$ cat config.mk
export PLATFORM = ihp-sg13g2
export DESIGN_NAME = reverse_bridge
export DESIGN_NICKNAME = d
export VERILOG_FILES = /design/src/rtl/reverse_bridge.sv
export SDC_FILE = /design/constraint.sdc
export NUM_CORES = 1
export LEC_CHECK = 0
export BUFFER_PORTS_ARGS = -buffer_cell sg13g2_buf_2
export CORE_ASPECT_RATIO = 0.8
export CORE_MARGIN = 20
export CORE_UTILIZATION = 62
export DETAILED_ROUTE_END_ITERATION = 12
export PLACE_DENSITY = 0.91
export SYNTH_ARGS = -nofsm -noshare
export SYNTH_HDL_FRONTEND = slang
export SYNTH_SLANG_ARGS = --single-unit
$ cat constraint.sdc
create_clock -name clk -period 2.15 [get_ports clk]
set_input_delay 0.1075 -clock clk [delete_from_list [all_inputs] [get_ports clk]]
set_output_delay 0.1075 -clock clk [all_outputs]
set_load 0.01 [all_outputs]
$ cat src/rtl/reverse_bridge.sv
// reverse_bridge: converts a 4-phase req/ack transfer into a valid/ready
// stream through a DEPTH-entry first-word-fall-through FIFO.
//
// Ports:
//   clk       in   single clock, rising edge
//   rst       in   asynchronous active-low reset
//   en        in   capture enable for the req/ack side
//   req       in   4-phase request from upstream initiator
//   data_in   in   upstream data, stable while req=1
//   ack       out  4-phase acknowledge (decode of the handshake state flop)
//   valid     out  downstream data available (level != 0), registered
//   ready     in   downstream accepts data
//   data_out  out  oldest buffered entry, 0 when empty, registered
//   level     out  buffer occupancy, registered
module reverse_bridge #(
    parameter int unsigned WIDTH = 8,
    parameter int unsigned DEPTH = 4
) (
    input  logic                         clk,
    input  logic                         rst,
    input  logic                         en,
    input  logic                         req,
    input  logic [WIDTH-1:0]             data_in,
    output logic                         ack,
    output logic                         valid,
    input  logic                         ready,
    output logic [WIDTH-1:0]             data_out,
    output logic [$clog2(DEPTH+1)-1:0]   level
);

    localparam int unsigned PW = $clog2(DEPTH);
    localparam int unsigned LW = $clog2(DEPTH + 1);

    typedef enum logic [0:0] {
        IDLE   = 1'b0,
        ACK_HI = 1'b1
    } hs_state_e;

    hs_state_e           state_q, state_d;
    logic [PW-1:0]       wr_ptr_q, wr_ptr_d;
    logic [PW-1:0]       rd_ptr_q, rd_ptr_d;
    logic [LW-1:0]       level_q, level_d;
    logic                valid_q, valid_d;
    logic [WIDTH-1:0]    data_out_q, data_out_d;
    logic [WIDTH-1:0]    mem_q [DEPTH];

    logic                push;
    logic                pop;
    logic                head_is_new;

    // Handshake state register
    always_ff @(posedge clk or negedge rst) begin
        if (!rst) begin
            state_q <= IDLE;
        end else begin
            state_q <= state_d;
        end
    end

    // Handshake next state; the full check uses the registered level only,
    // so a pop on the same edge never lets a push through at level==DEPTH
    always_comb begin
        state_d = state_q;
        push    = 1'b0;
        unique case (state_q)
            IDLE: begin
                if (en && req && (level_q < LW'(DEPTH))) begin
                    push    = 1'b1;
                    state_d = ACK_HI;
                end
            end
            ACK_HI: begin
                // en is ignored here: an accepted handshake always completes
                if (!req) begin
                    state_d = IDLE;
                end
            end
            default: state_d = IDLE;
        endcase
    end

    // Handshake outputs
    always_comb begin
        ack = (state_q == ACK_HI);
    end

    // FIFO pointers, occupancy and next head-of-buffer
    always_comb begin
        pop      = valid_q && ready;
        wr_ptr_d = wr_ptr_q;
        rd_ptr_d = rd_ptr_q;
        level_d  = level_q;

        if (push) begin
            wr_ptr_d = (wr_ptr_q == PW'(DEPTH - 1)) ? '0 : wr_ptr_q + PW'(1);
        end
        if (pop) begin
            rd_ptr_d = (rd_ptr_q == PW'(DEPTH - 1)) ? '0 : rd_ptr_q + PW'(1);
        end

        unique case ({push, pop})
            2'b10:   level_d = level_q + LW'(1);
            2'b01:   level_d = level_q - LW'(1);
            default: level_d = level_q;
        endcase

        // The entry being written this edge becomes the head when the
        // buffer is (or is about to be) empty; storage is not yet updated.
        head_is_new = push && ((level_q == '0) || ((level_q == LW'(1)) && pop));

        valid_d = (level_d != '0);
        if (level_d == '0) begin
            data_out_d = '0;
        end else if (head_is_new) begin
            data_out_d = data_in;
        end else begin
            data_out_d = mem_q[rd_ptr_d];
        end
    end

    // FIFO control registers
    always_ff @(posedge clk or negedge rst) begin
        if (!rst) begin
            wr_ptr_q   <= '0;
            rd_ptr_q   <= '0;
            level_q    <= '0;
            valid_q    <= 1'b0;
            data_out_q <= '0;
        end else begin
            wr_ptr_q   <= wr_ptr_d;
            rd_ptr_q   <= rd_ptr_d;
            level_q    <= level_d;
            valid_q    <= valid_d;
            data_out_q <= data_out_d;
        end
    end

    // Buffer storage; contents survive reset, pointers make them invisible
    always_ff @(posedge clk) begin
        if (push) begin
            mem_q[wr_ptr_q] <= data_in;
        end
    end

    assign valid    = valid_q;
    assign data_out = data_out_q;
    assign level    = level_q;

endmodule

==> out/metrics.cfg, run 1 <==
[logic_synthesis]
synth_area_leaders = dfrbpq_1, mux2_1, mux4_1
ys.warnings.count = 1
synth_compound_area_share_pct = 3.95
ys_seq_area_share_pct = 57.4
netlist.area_leader.share_pct = 57.4
synth_xor_area_share_pct = 2.43
yosys-top-cells-count = dfrbpq_1, inv_1, mux2_1
post-synth-top-count-cell = dfrbpq_1
ys_types = 27
synthSimpleGateAreaFrac_pct = 7.46
synth_mux_area_share_pct = 22.0
synth_comb_area_leader = multiplexers
syn_avg_cell_area_um2 = 22.2
synth_cells = 188
ys_ff_latch = 49
synth.largest_area_cell = dfrbpq_1
synthesis.area_um2 = 4180
yosys_most_used_dff = dfrbpq_1

[route]
first_pass_iters = 4
route.detailed.drc = 0
num_vias = 1469
final_antenna_net_count = 0
avgRoutedWirePerCell_um = 25.3
vias_per_cell = 5.63
first_iter_violations = 70
wl_mm = 6.61

[timing]
slew_viol_final = 0
finalHoldViolations = 0
finalSetupTns_ps = 0
worst_slack_ps = 560
rsz0062_at_grt = false
fmax_ghz = 0.629
setup_violations = 0
relSlewSlack_pct = 83.0
fanout_violations = 0
tightest_slew_ps = 426
finalCriticalPeriod_ps = 1590
fin_crit_sh_pct = 74.0
finalClockSkew_ps = 4.61

[global_route]
grt_pass1_vias = 1611
grt_use_total_pct = 6.60
antenna_found_initial = 0
overflow = 0
grt_pass1_wl_mm = 10.4
grt_max_degree = 9

[clock_tree]
htree_levels = 3
post-cts-setup-buffers = 0
cts_sinks = 49
cts_root_buf = buf_4
cts_buffers = 9
clock_path_buffers = 2
postCtsHoldBufs = 0
cts_resized = 0
cts.clk_slew.worst_paths_ps = 50
cts_tree = built
clock_latency_ps = 240

[floorplanning]
initial_utilization_pct = 67.4
core_um2 = 6210
fp-row-count = 18
die_width_um = 132
num_io_pins = 26
die-area_um2 = 15000
die_height_um = 113
taps = 0

[placement]
place_hpwl_mm = 4.82
dp_slack_ps = 577
gp_congestion = 0.494
numPortBuffers = 25

[hold_path]
hold_path_end = ack$_DFF_PN0_
hp-class = input port to flop
hp-start = req
holdPathStages = 2

[worst_setup_path]
r2r_start = valid$_DFF_PN0_
worstSetupEndpointType = flop
cp.buffers_inverters = 1
cp_max_fo = 8
cp.arrival_ps = 1690
path_class = flop to flop
crit_chain = nand2_2, xor2_1, buf_1, mux4_1, a221oi_1
crit_cells = 5
cp_slowest_cell = buf_1
ff2ff_setup_slack_ps = 560
rr_endpoint = data_out[3]$_DFF_PN0_
ff2ff_path_depth = 5
critical-path-top-delay-family = buffers and inverters
critPathRequiredTime_ps = 2250
critPathLaunchType = flop
max_stage_delay_ps = 320

[final_layout]
area_delta_synth_final_pct = 14.8
fin_nets = 269
n_antenna_cell = 0
drive_gt1_share_pct = 14.6
nFillCells = 250

[power]
cellLeakagePower_uw = 0.117
peakVddDrop_v = 0.00517
cellPowerDensity_nw_per_um2 = 716

[status]
status = finished, final reports clean

[run]
cap_violations = 0

## state kept, by name, indices dropped and copies added (netlist names)
register	cells
valid	1
level	3
data_out	8
wr_ptr_q	2
ack	1
mem_q	32
rd_ptr_q	2
## how the worst max path moves through the flow
stage	slack [ps]	to	start
floorplan	1010	data_out[0]$_DFF_PN0_	valid$_DFF_PN0_
global placement	640	data_out[3]$_DFF_PN0_	valid$_DFF_PN0_
detailed placement	580	data_out[3]$_DFF_PN0_	valid$_DFF_PN0_
CTS	560	data_out[3]$_DFF_PN0_	valid$_DFF_PN0_
global route	470	data_out[3]$_DFF_PN0_	valid$_DFF_PN0_
finish	560	data_out[3]$_DFF_PN0_	valid$_DFF_PN0_
## worst register-to-register path, stage by stage (launching register included)
cell and delay (ps):
dfrbpq_1 240, nand2_2 140, xor2_1 310, buf_1 330
mux4_1 310, a221oi_1 130
## area by class of cell
cell class	instances	area (um^2)	share of cell area (%)
flip-flops and latches	49	2400	50.0
clock buffers	9	131	2.72
multi-input cells	93	1500	31.3
tie cells	32	232	4.84
clock inverters	7	38.1	0.794
repair buffers	36	307	6.39
inverters	35	191	3.97
## layer usage
layer,track usage [%],wire [um],up-vias
Metal2,16.5,3400,632
Metal3,10.3,2830,44
Metal4,0.652,383,0
Metal1,-,-,793
Metal5,0,0,-
## cell usage in the layout (no fill, tap or decap)
master	count
a21o_1	1
a21oi_1	1
a221oi_1	8
and2_1	2
and3_1	2
buf_1	11
buf_2	25
buf_4	9
dfrbpq_1	49
inv_1	42
mux2_1	34
mux4_1	8
nand2_1	1
nand2_2	1
nand2b_1	3
nand2b_2	1
nand3_1	4
nor2_1	3
nor3_1	8
nor3_2	2
o21ai_1	3
or2_1	2
or3_1	1
or4_1	1
tiehi	32
xnor2_1	4
xor2_1	3
## metrics by stage
stage / utilization [%] / instance area (um^2) / std cells / hold WS, ps / total power [uW]
6_report: 77.3 / 4800 / 261 / 26.1 / 3440
5_1_grt: 77.3 / 4800 / 261 / 3.13 / 3600
4_1_cts: 77.3 / 4800 / 261 / 17.8 / 3450
3_5_place_dp: 74.6 / 4630 / 245 / 270 / 3080
3_3_place_gp: 74.6 / 4630 / 245 / 267 / 3030
2_1_floorplan: - / 4410 / 219 / 194 / 2800
## kinds of logic (layout without fill, tap and decap cells)
kind of cell,Yosys count,count (layout)
buf+inv,45,87
simple gates,31,31
other cells,1,32
xor+xnor,7,7
compound gates,13,13
flops,49,49
mux,42,42
## power by group
| group | total, uW | internal (uW) | switching (uW) |
|---|---|---|---|
| Sequential | 2000 | 1850 | 152 |
| Clock | 365 | 164 | 201 |
| Combinational | 1070 | 622 | 450 |
| Total | 3440 | 2630 | 803 |
Power figures use the tool's default switching activity.
==> run 2, diff against run 1 <==
--- a/config.mk
+++ b/config.mk
@@ -8,9 +8,9 @@
 export BUFFER_PORTS_ARGS = -buffer_cell sg13g2_buf_2
 export CORE_ASPECT_RATIO = 0.8
 export CORE_MARGIN = 20
-export CORE_UTILIZATION = 62
+export CORE_UTILIZATION = 52
 export DETAILED_ROUTE_END_ITERATION = 12
-export PLACE_DENSITY = 0.91
+export PLACE_DENSITY = 0.81
 export SYNTH_ARGS = -nofsm -noshare
 export SYNTH_HDL_FRONTEND = slang
 export SYNTH_SLANG_ARGS = --single-unit
==> constraint.sdc (replaced) <==
create_clock -name clk -period 1.45 [get_ports clk]
set_input_delay 0.0725 -clock clk [delete_from_list [all_inputs] [get_ports clk]]
set_output_delay 0.0725 -clock clk [all_outputs]
set_load 0.01 [all_outputs]
==> run 2 against run 1 <==
  * First-iteration DRC count shrank 29%
  * Critical path depth is the same
  * Hold slack gained 32 ps
  * Non-clock buffer count grew 7
  * Flip-flop and latch count is the same
  * Critical endpoint is now data_out[5]$_DFF_PN0_
  * Clock skew grew 1.4 ps
  * Register-to-register slack lost 380 ps
  * Combinational power grew 49%
==> out/metrics.cfg, run 2 (synthesis gave the netlist of run 1 again) <==
[placement]
gp_congestion = 0.478  ; -3.2%
numPortBuffers = 25  ; unchanged
place_hpwl_mm = 4.77  ; -1.1%
placedCellCount = 250  ; +2.0%

[final_layout]
nFillCells = 369  ; +48%
largest_register_ff_count = 32  ; unchanged
fin_nets = 276  ; +2.6%
drive_gt1_share_pct = 15.3  ; +0.74 points
most-common-layout-cells = dfrbpq_1, inv_1, mux2_1, tiehi, buf_2
n_antenna_cell = 0  ; unchanged
final_cells = 268  ; +2.7%
area_delta_synth_final_pct = 16.5
top_register = mem_q
final_common_cell = dfrbpq_1

[clock_tree]
cts_buffers = 9  ; unchanged
clock_latency_ps = 230  ; about the same
cts_sinks = 49  ; unchanged
post-cts-setup-buffers = 0  ; unchanged
cts_root_buf = buf_4
clock_path_buffers = 2  ; unchanged
cts.clk_slew.worst_paths_ps = 50  ; about the same
htree_levels = 3  ; unchanged
cts_tree = built

[route]
route.detailed.drc = 0  ; unchanged
top_layer = Metal4
num_vias = 1448  ; -1.4%
first_iter_violations = 50  ; -29%
first_pass_iters = 4  ; unchanged
vias_per_cell = 5.40  ; -4.0%
final_antenna_net_count = 0  ; unchanged
avgRoutedWirePerCell_um = 23.7  ; -6.3%
wl_metal4_um = 143  ; -63%
wl_metal3_mm = 2.89  ; +2.0%
metal2Wirelength_mm = 3.33  ; -2.0%
wl_mm = 6.36  ; -3.8%

[power]
swShare_pct = 22.8  ; -0.57 points
peakVddDrop_v = 0.00854  ; +65%
p_int_uw = 3920  ; +49%
switching_power_uw = 1160  ; +44%
power_frac_comb_pct = 31.3  ; about the same
clkPwrFrac_pct = 10.5  ; about the same
cellLeakagePower_uw = 0.194  ; +66%
cellPowerDensity_nw_per_um2 = 1040  ; +46%
pwr-share-seq_pct = 58.2  ; about the same

[timing]
fin_crit_sh_pct = 87.5  ; +14 points
relSlewSlack_pct = 88.7  ; +5.6 points
slew_viol_final = 0  ; unchanged
fmax_ghz = 0.788  ; +25%
rsz0062_at_grt = false
finalCriticalPeriod_ps = 1270  ; -321 ps
tightest_slew_ps = 284  ; -141 ps
fanout_violations = 0  ; unchanged
setup_violations = 0  ; unchanged
finalClockSkew_ps = 6.06  ; +1.45 ps
finalSetupTns_ps = 0  ; unchanged
finalHoldViolations = 0  ; unchanged

[global_route]
grt_pass1_vias = 1550  ; -3.8%
grt_use_total_pct = 5.61  ; -0.99 points
grt_pass1_wl_mm = 10.1  ; -3.6%
grt_max_degree = 9  ; unchanged
antenna_found_initial = 0  ; unchanged
overflow = 0  ; unchanged

[worst_setup_path]
cp.buffers_inverters = 1  ; unchanged
critPathLaunchType = flop
critical-path-top-delay-family = multiplexers
cp_slowest_cell = mux4_1
crit_chain = nand2_2, xor2_1, buf_1, mux4_1, a221oi_1
cp.arrival_ps = 1360  ; -330 ps
cp_max_fo = 8  ; unchanged
worstSetupEndpointType = flop
critPathRequiredTime_ps = 1540  ; -710 ps
path_class = flop to flop
max_stage_delay_ps = 270  ; -50 ps

[floorplanning]
core_um2 = 7550  ; +22%
initial_utilization_pct = 55.4  ; -12 points
num_io_pins = 26  ; unchanged
die_width_um = 140  ; +6.4%
die_height_um = 120  ; +6.0%
taps = 0  ; unchanged
die-area_um2 = 16900  ; +13%
fp-row-count = 20  ; +2

[run]
cap_violations = 0  ; unchanged

[hold_path]
hp-class = input port to flop

[status]
status = finished, final reports clean

==> run 2: layout make-up <==
class / instances / area [um^2] / share of cell area [%]
inverter: 35 / 191 / 3.91
clock buffer: 9 / 131 / 2.68
tie: 32 / 232 / 4.77
multi-input combinational: 93 / 1500 / 30.8
clock inverter: 7 / 38.1 / 0.782
timing repair buffer: 43 / 381 / 7.82
sequential: 49 / 2400 / 49.3
==> run 2: metal layers <==
metal   vias to the layer above  global-route usage, %
Metal5                        -                      0
Metal4                        0                  0.114
Metal3                       16                   9.05
Metal2                      620                   13.9
Metal1                      812                      -
==> run 2: power groups by stage <==
| stage | clock, uW | combinational, uW | sequential, uW |
|---|---|---|---|
| 6_report | 534 | 1590 | 2960 |
| 5_1_grt | 593 | 1730 | 3010 |
| 4_1_cts | 550 | 1600 | 2960 |
| 3_5_place_dp | 0 | 1590 | 2990 |
| 3_3_place_gp | 0 | 1550 | 2980 |
| 2_1_floorplan | 0 | 1200 | 2950 |
==> run 2: path summary, 6_finish.rpt <==
path,start,end,slack (ps),cells after the start
max,valid$_DFF_PN0_,data_out[5]$_DFF_PN0_,180,5
min,data_in[2],mem_q[2][2]$_DFFE_PP_,60,2
max reg2reg,valid$_DFF_PN0_,data_out[5]$_DFF_PN0_,180,5
min reg2reg,mem_q[2][2]$_DFFE_PP_,mem_q[2][2]$_DFFE_PP_,320,1
max in group asynchronous,rst,data_out[2]$_DFF_PN0_,760,3
min in group asynchronous,rst,data_out[7]$_DFF_PN0_,380,2
==> run 2: through the flow <==
step	power [uW]	worst slack [ps]	util (%)	hold WS, ps	area, um^2
final	5080	181	64.6	58.4	4870
after CTS	5110	94.2	64.5	45.0	4870
after global placement	4530	224	61.9	232	4670
after floorplan	4150	313	-	159	4410
after detailed placement	4570	116	61.9	244	4670
after global routing	5330	101	64.6	27.0	4870
==> run 2: repair_timing <==
item | in CTS | in global routing
hold buffers | 2 | 0
gates resized for setup | 0 | 1
endpoints found under the setup margin | 0 | 1
endpoints found under the hold margin | 2 | 0
==> run 3, diff against run 2 <==
--- a/config.mk
+++ b/config.mk
@@ -5,6 +5,7 @@
 export SDC_FILE = /design/constraint.sdc
 export NUM_CORES = 1
 export LEC_CHECK = 0
+export ABC_AREA = 1
 export BUFFER_PORTS_ARGS = -buffer_cell sg13g2_buf_2
 export CORE_ASPECT_RATIO = 0.8
 export CORE_MARGIN = 20
==> run 3 against run 2 <==
  * Hold slack worse by 9.3 ps
  * Combinational power is 9% lower
  * Via count is 34% higher
  * Flip-flop and latch count stayed put
  * Setup slack worse by 31 ps
  * Critical path type is now input port to flop
  * Wire length is 17% higher
==> out/metrics.cfg, run 3 <==
[status]
status = finished, final reports clean

[clock_tree]
post-cts-setup-buffers = 0  ; unchanged
htree_levels = 3  ; unchanged
cts_tree = built
clock_latency_ps = 240  ; about the same
clock_path_buffers = 2  ; unchanged
cts_sinks = 49  ; unchanged
cts.clk_slew.worst_paths_ps = 50  ; about the same
cts_root_buf = buf_4
cts_buffers = 9  ; unchanged

[timing]
fmax_ghz = 0.769  ; -2.4%
relSlewSlack_pct = 87.4  ; -1.3 points
finalSetupTns_ps = 0  ; unchanged
fanout_violations = 0  ; unchanged
slew_viol_final = 0  ; unchanged
finalCriticalPeriod_ps = 1300  ; +31.3 ps
finalClockSkew_ps = 8.16  ; +2.10 ps
setup_violations = 0  ; unchanged
rsz0062_at_grt = false
fin_crit_sh_pct = 89.7  ; +2.2 points
tightest_slew_ps = 316  ; +31.9 ps
finalHoldViolations = 0  ; unchanged

[power]
swShare_pct = 27.3  ; +4.5 points
peakVddDrop_v = 0.0114  ; +33%
clkPwrFrac_pct = 11.2  ; +0.7 points
cellPowerDensity_nw_per_um2 = 971  ; -6.8%
pwr-share-seq_pct = 59.2  ; +1.0 points
cellLeakagePower_uw = 0.193  ; -0.39%
switching_power_uw = 1340  ; +15%
power_frac_comb_pct = 29.6  ; -1.7 points
p_int_uw = 3550  ; -9.5%

[worst_setup_path]
cp_slowest_cell = dlygate4sd3_1
critical-path-top-delay-family = buffers and inverters
crit_chain = dlygate4sd3_1, buf_2, inv_2, nor2_2, nand2_2, xnor2_1, nor2_1, nor2_1, nand2_1, nor2_2, buf_1, nor2_1
worstSetupEndpointType = flop
cp.buffers_inverters = 4  ; +3
critPathLaunchType = input port
cp.arrival_ps = 1410  ; +50 ps
path_class = input port to flop
critPathRequiredTime_ps = 1560  ; +20 ps
cp_common_cell = nor2_1
cp_max_fo = 8  ; unchanged
max_stage_delay_ps = 350  ; +80 ps

[final_layout]
most-common-layout-cells = nand2_1, dfrbpq_1, inv_1, o21ai_1, tiehi
fin_nets = 374  ; +36%
final_common_cell = nand2_1
nFillCells = 392  ; +6.2%
drive_gt1_share_pct = 13.1  ; -2.2 points
top_register = mem_q
n_antenna_cell = 0  ; unchanged
area_delta_synth_final_pct = 15.1
largest_register_ff_count = 32  ; unchanged
stdcell_area_um2 = 5030  ; +3.3%

[route]
wl_mm = 7.46  ; +17%
metal2Wirelength_mm = 3.41  ; +2.4%
wl_metal4_um = 334  ; +130%
avgRoutedWirePerCell_um = 20.4  ; -14%
vias_per_cell = 5.31  ; -1.7%
first_iter_violations = 109  ; +120%
wl_metal3_mm = 3.72  ; +29%
route.detailed.drc = 0  ; unchanged
num_vias = 1943  ; +34%
final_antenna_net_count = 0  ; unchanged
top_layer = Metal4
first_pass_iters = 4  ; unchanged

[global_route]
antenna_found_initial = 0  ; unchanged
grt_pass1_vias = 2005  ; +29%
grt_max_degree = 9  ; unchanged
grt_pass1_wl_mm = 12.1  ; +20%
overflow = 0  ; unchanged
grt_use_total_pct = 6.36  ; +0.75 points

[logic_synthesis]
netlist.area_leader.share_pct = 54.9  ; -2.5 points
yosys-top-cells-count = nand2_1, dfrbpq_1, inv_1
ys_ff_latch = 49  ; unchanged
ys_seq_area_share_pct = 54.9  ; -2.5 points
syn_avg_cell_area_um2 = 15.4  ; -31%
yosys_most_used_dff = dfrbpq_1
ys.warnings.count = 1  ; unchanged
post-synth-top-count-cell = nand2_1
synth_cells = 284  ; +51%
synth_area_leaders = dfrbpq_1, nand2_1, o21ai_1
ys_types = 21  ; -22%
synth.largest_area_cell = dfrbpq_1
synthesis.area_um2 = 4370  ; +4.6%

[floorplanning]
initial_utilization_pct = 56.6  ; +1.2 points
die-area_um2 = 17400  ; +3.1%
die_width_um = 143  ; +1.6%
core_um2 = 7730  ; +2.4%
taps = 0  ; unchanged
fp-row-count = 20  ; unchanged
num_io_pins = 26  ; unchanged
die_height_um = 122  ; +1.5%

[placement]
place_hpwl_mm = 5.87  ; +23%
gp_congestion = 0.485  ; +1.3%
dpl_cell_area_um2 = 4830  ; +3.5%
numPortBuffers = 25  ; unchanged

[hold_path]
hp-class = input port to flop

[run]
cap_violations = 0  ; unchanged

==> run 3: changes by cell type after synthesis, moves of 8 or more <==
cell and delta:
o21ai_1 +30, a221oi_1 -8, mux4_1 -8, nand3b_1 +8, nand2_1 +55, nand3_1 +26
mux2_1 -34, a21oi_1 +10, nor2_1 +18, nor3_1 -8
==> run 3: logic make-up (layout without fill, tap and decap cells) <==
kind of cell | Yosys count | in the layout | share of synthesized area (%)
other cells | 1 | 32 | 0.166
simple gates | 133 | 133 | 25.5
flops | 49 | 49 | 54.9
buf+inv | 51 | 102 | 8.30
compound gates | 44 | 44 | 9.13
xor+xnor | 6 | 6 | 1.99
==> run 3: worst reg2reg max path, stage delays in order (launching register included) <==
cell and delay (ps):
dfrbpq_1 200, inv_2 40, nand2_1 80, nor2_2 130
nand3_1 300, buf_1 220, nand2_1 80, o21ai_1 60
==> run 3: per-stage QoR <==
step                util, %  worst slack (ps)  hold slack, ps  std cells  power [uW]
floorplan                 -               437             157        315        3930
global placement       62.5               282             233        348        4290
detailed placement     62.5               229             236        348        4350
CTS                    64.9               167            5.29        365        4890
global route           65.1              46.9            40.5        366        5200
finish                 65.1               150            49.1        366        4890
==> run 3: per-layer routing <==
layer	up-vias	GRT usage (%)
Metal1	1061	-
Metal3	43	11.0
Metal5	-	0
Metal2	839	14.9
Metal4	0	0.0277
==> run 3: area by class of cell <==
class	count	area [um^2]	area share (%)
clock buffers	9	131	2.60
flip-flops and latches	49	2400	47.7
inverters	37	207	4.11
clock inverters	7	38.1	0.757
multi-input cells	183	1600	31.8
tie cells	32	232	4.61
repair buffers	49	423	8.40
==> run 3: what timing repair did <==
| action | 4_1_cts | 5_1_grt |
|---|---|---|
| hold endpoints to repair | 1 | 1 |
| hold buffers | 1 | 1 |
| resized for setup | 0 | 0 |
==> run 3: path summary, 6_finish.rpt <==
check	endpoint	startpoint	cells after the start	slack, ps
min in group asynchronous	ack$_DFF_PN0_	rst	2	370
max in group asynchronous	level[0]$_DFF_PN0_	rst	3	790
worst min-delay path	ack$_DFF_PN0_	en	3	50
worst max register to register	mem_q[0][4]$_DFFE_PP_	level[2]$_DFF_PN0_	7	220
worst min register to register	mem_q[1][0]$_DFFE_PP_	mem_q[1][0]$_DFFE_PP_	2	300
worst max-delay path	data_out[0]$_DFF_PN0_	req	12	150
==> run 3: power groups by stage <==
stage,Sequential [uW],Clock [uW],Combinational (uW)
after global placement,2900,0,1400
after global routing,2940,606,1660
final,2900,546,1450
after detailed placement,2920,0,1430
after floorplan,2880,0,1040
after CTS,2900,557,1440
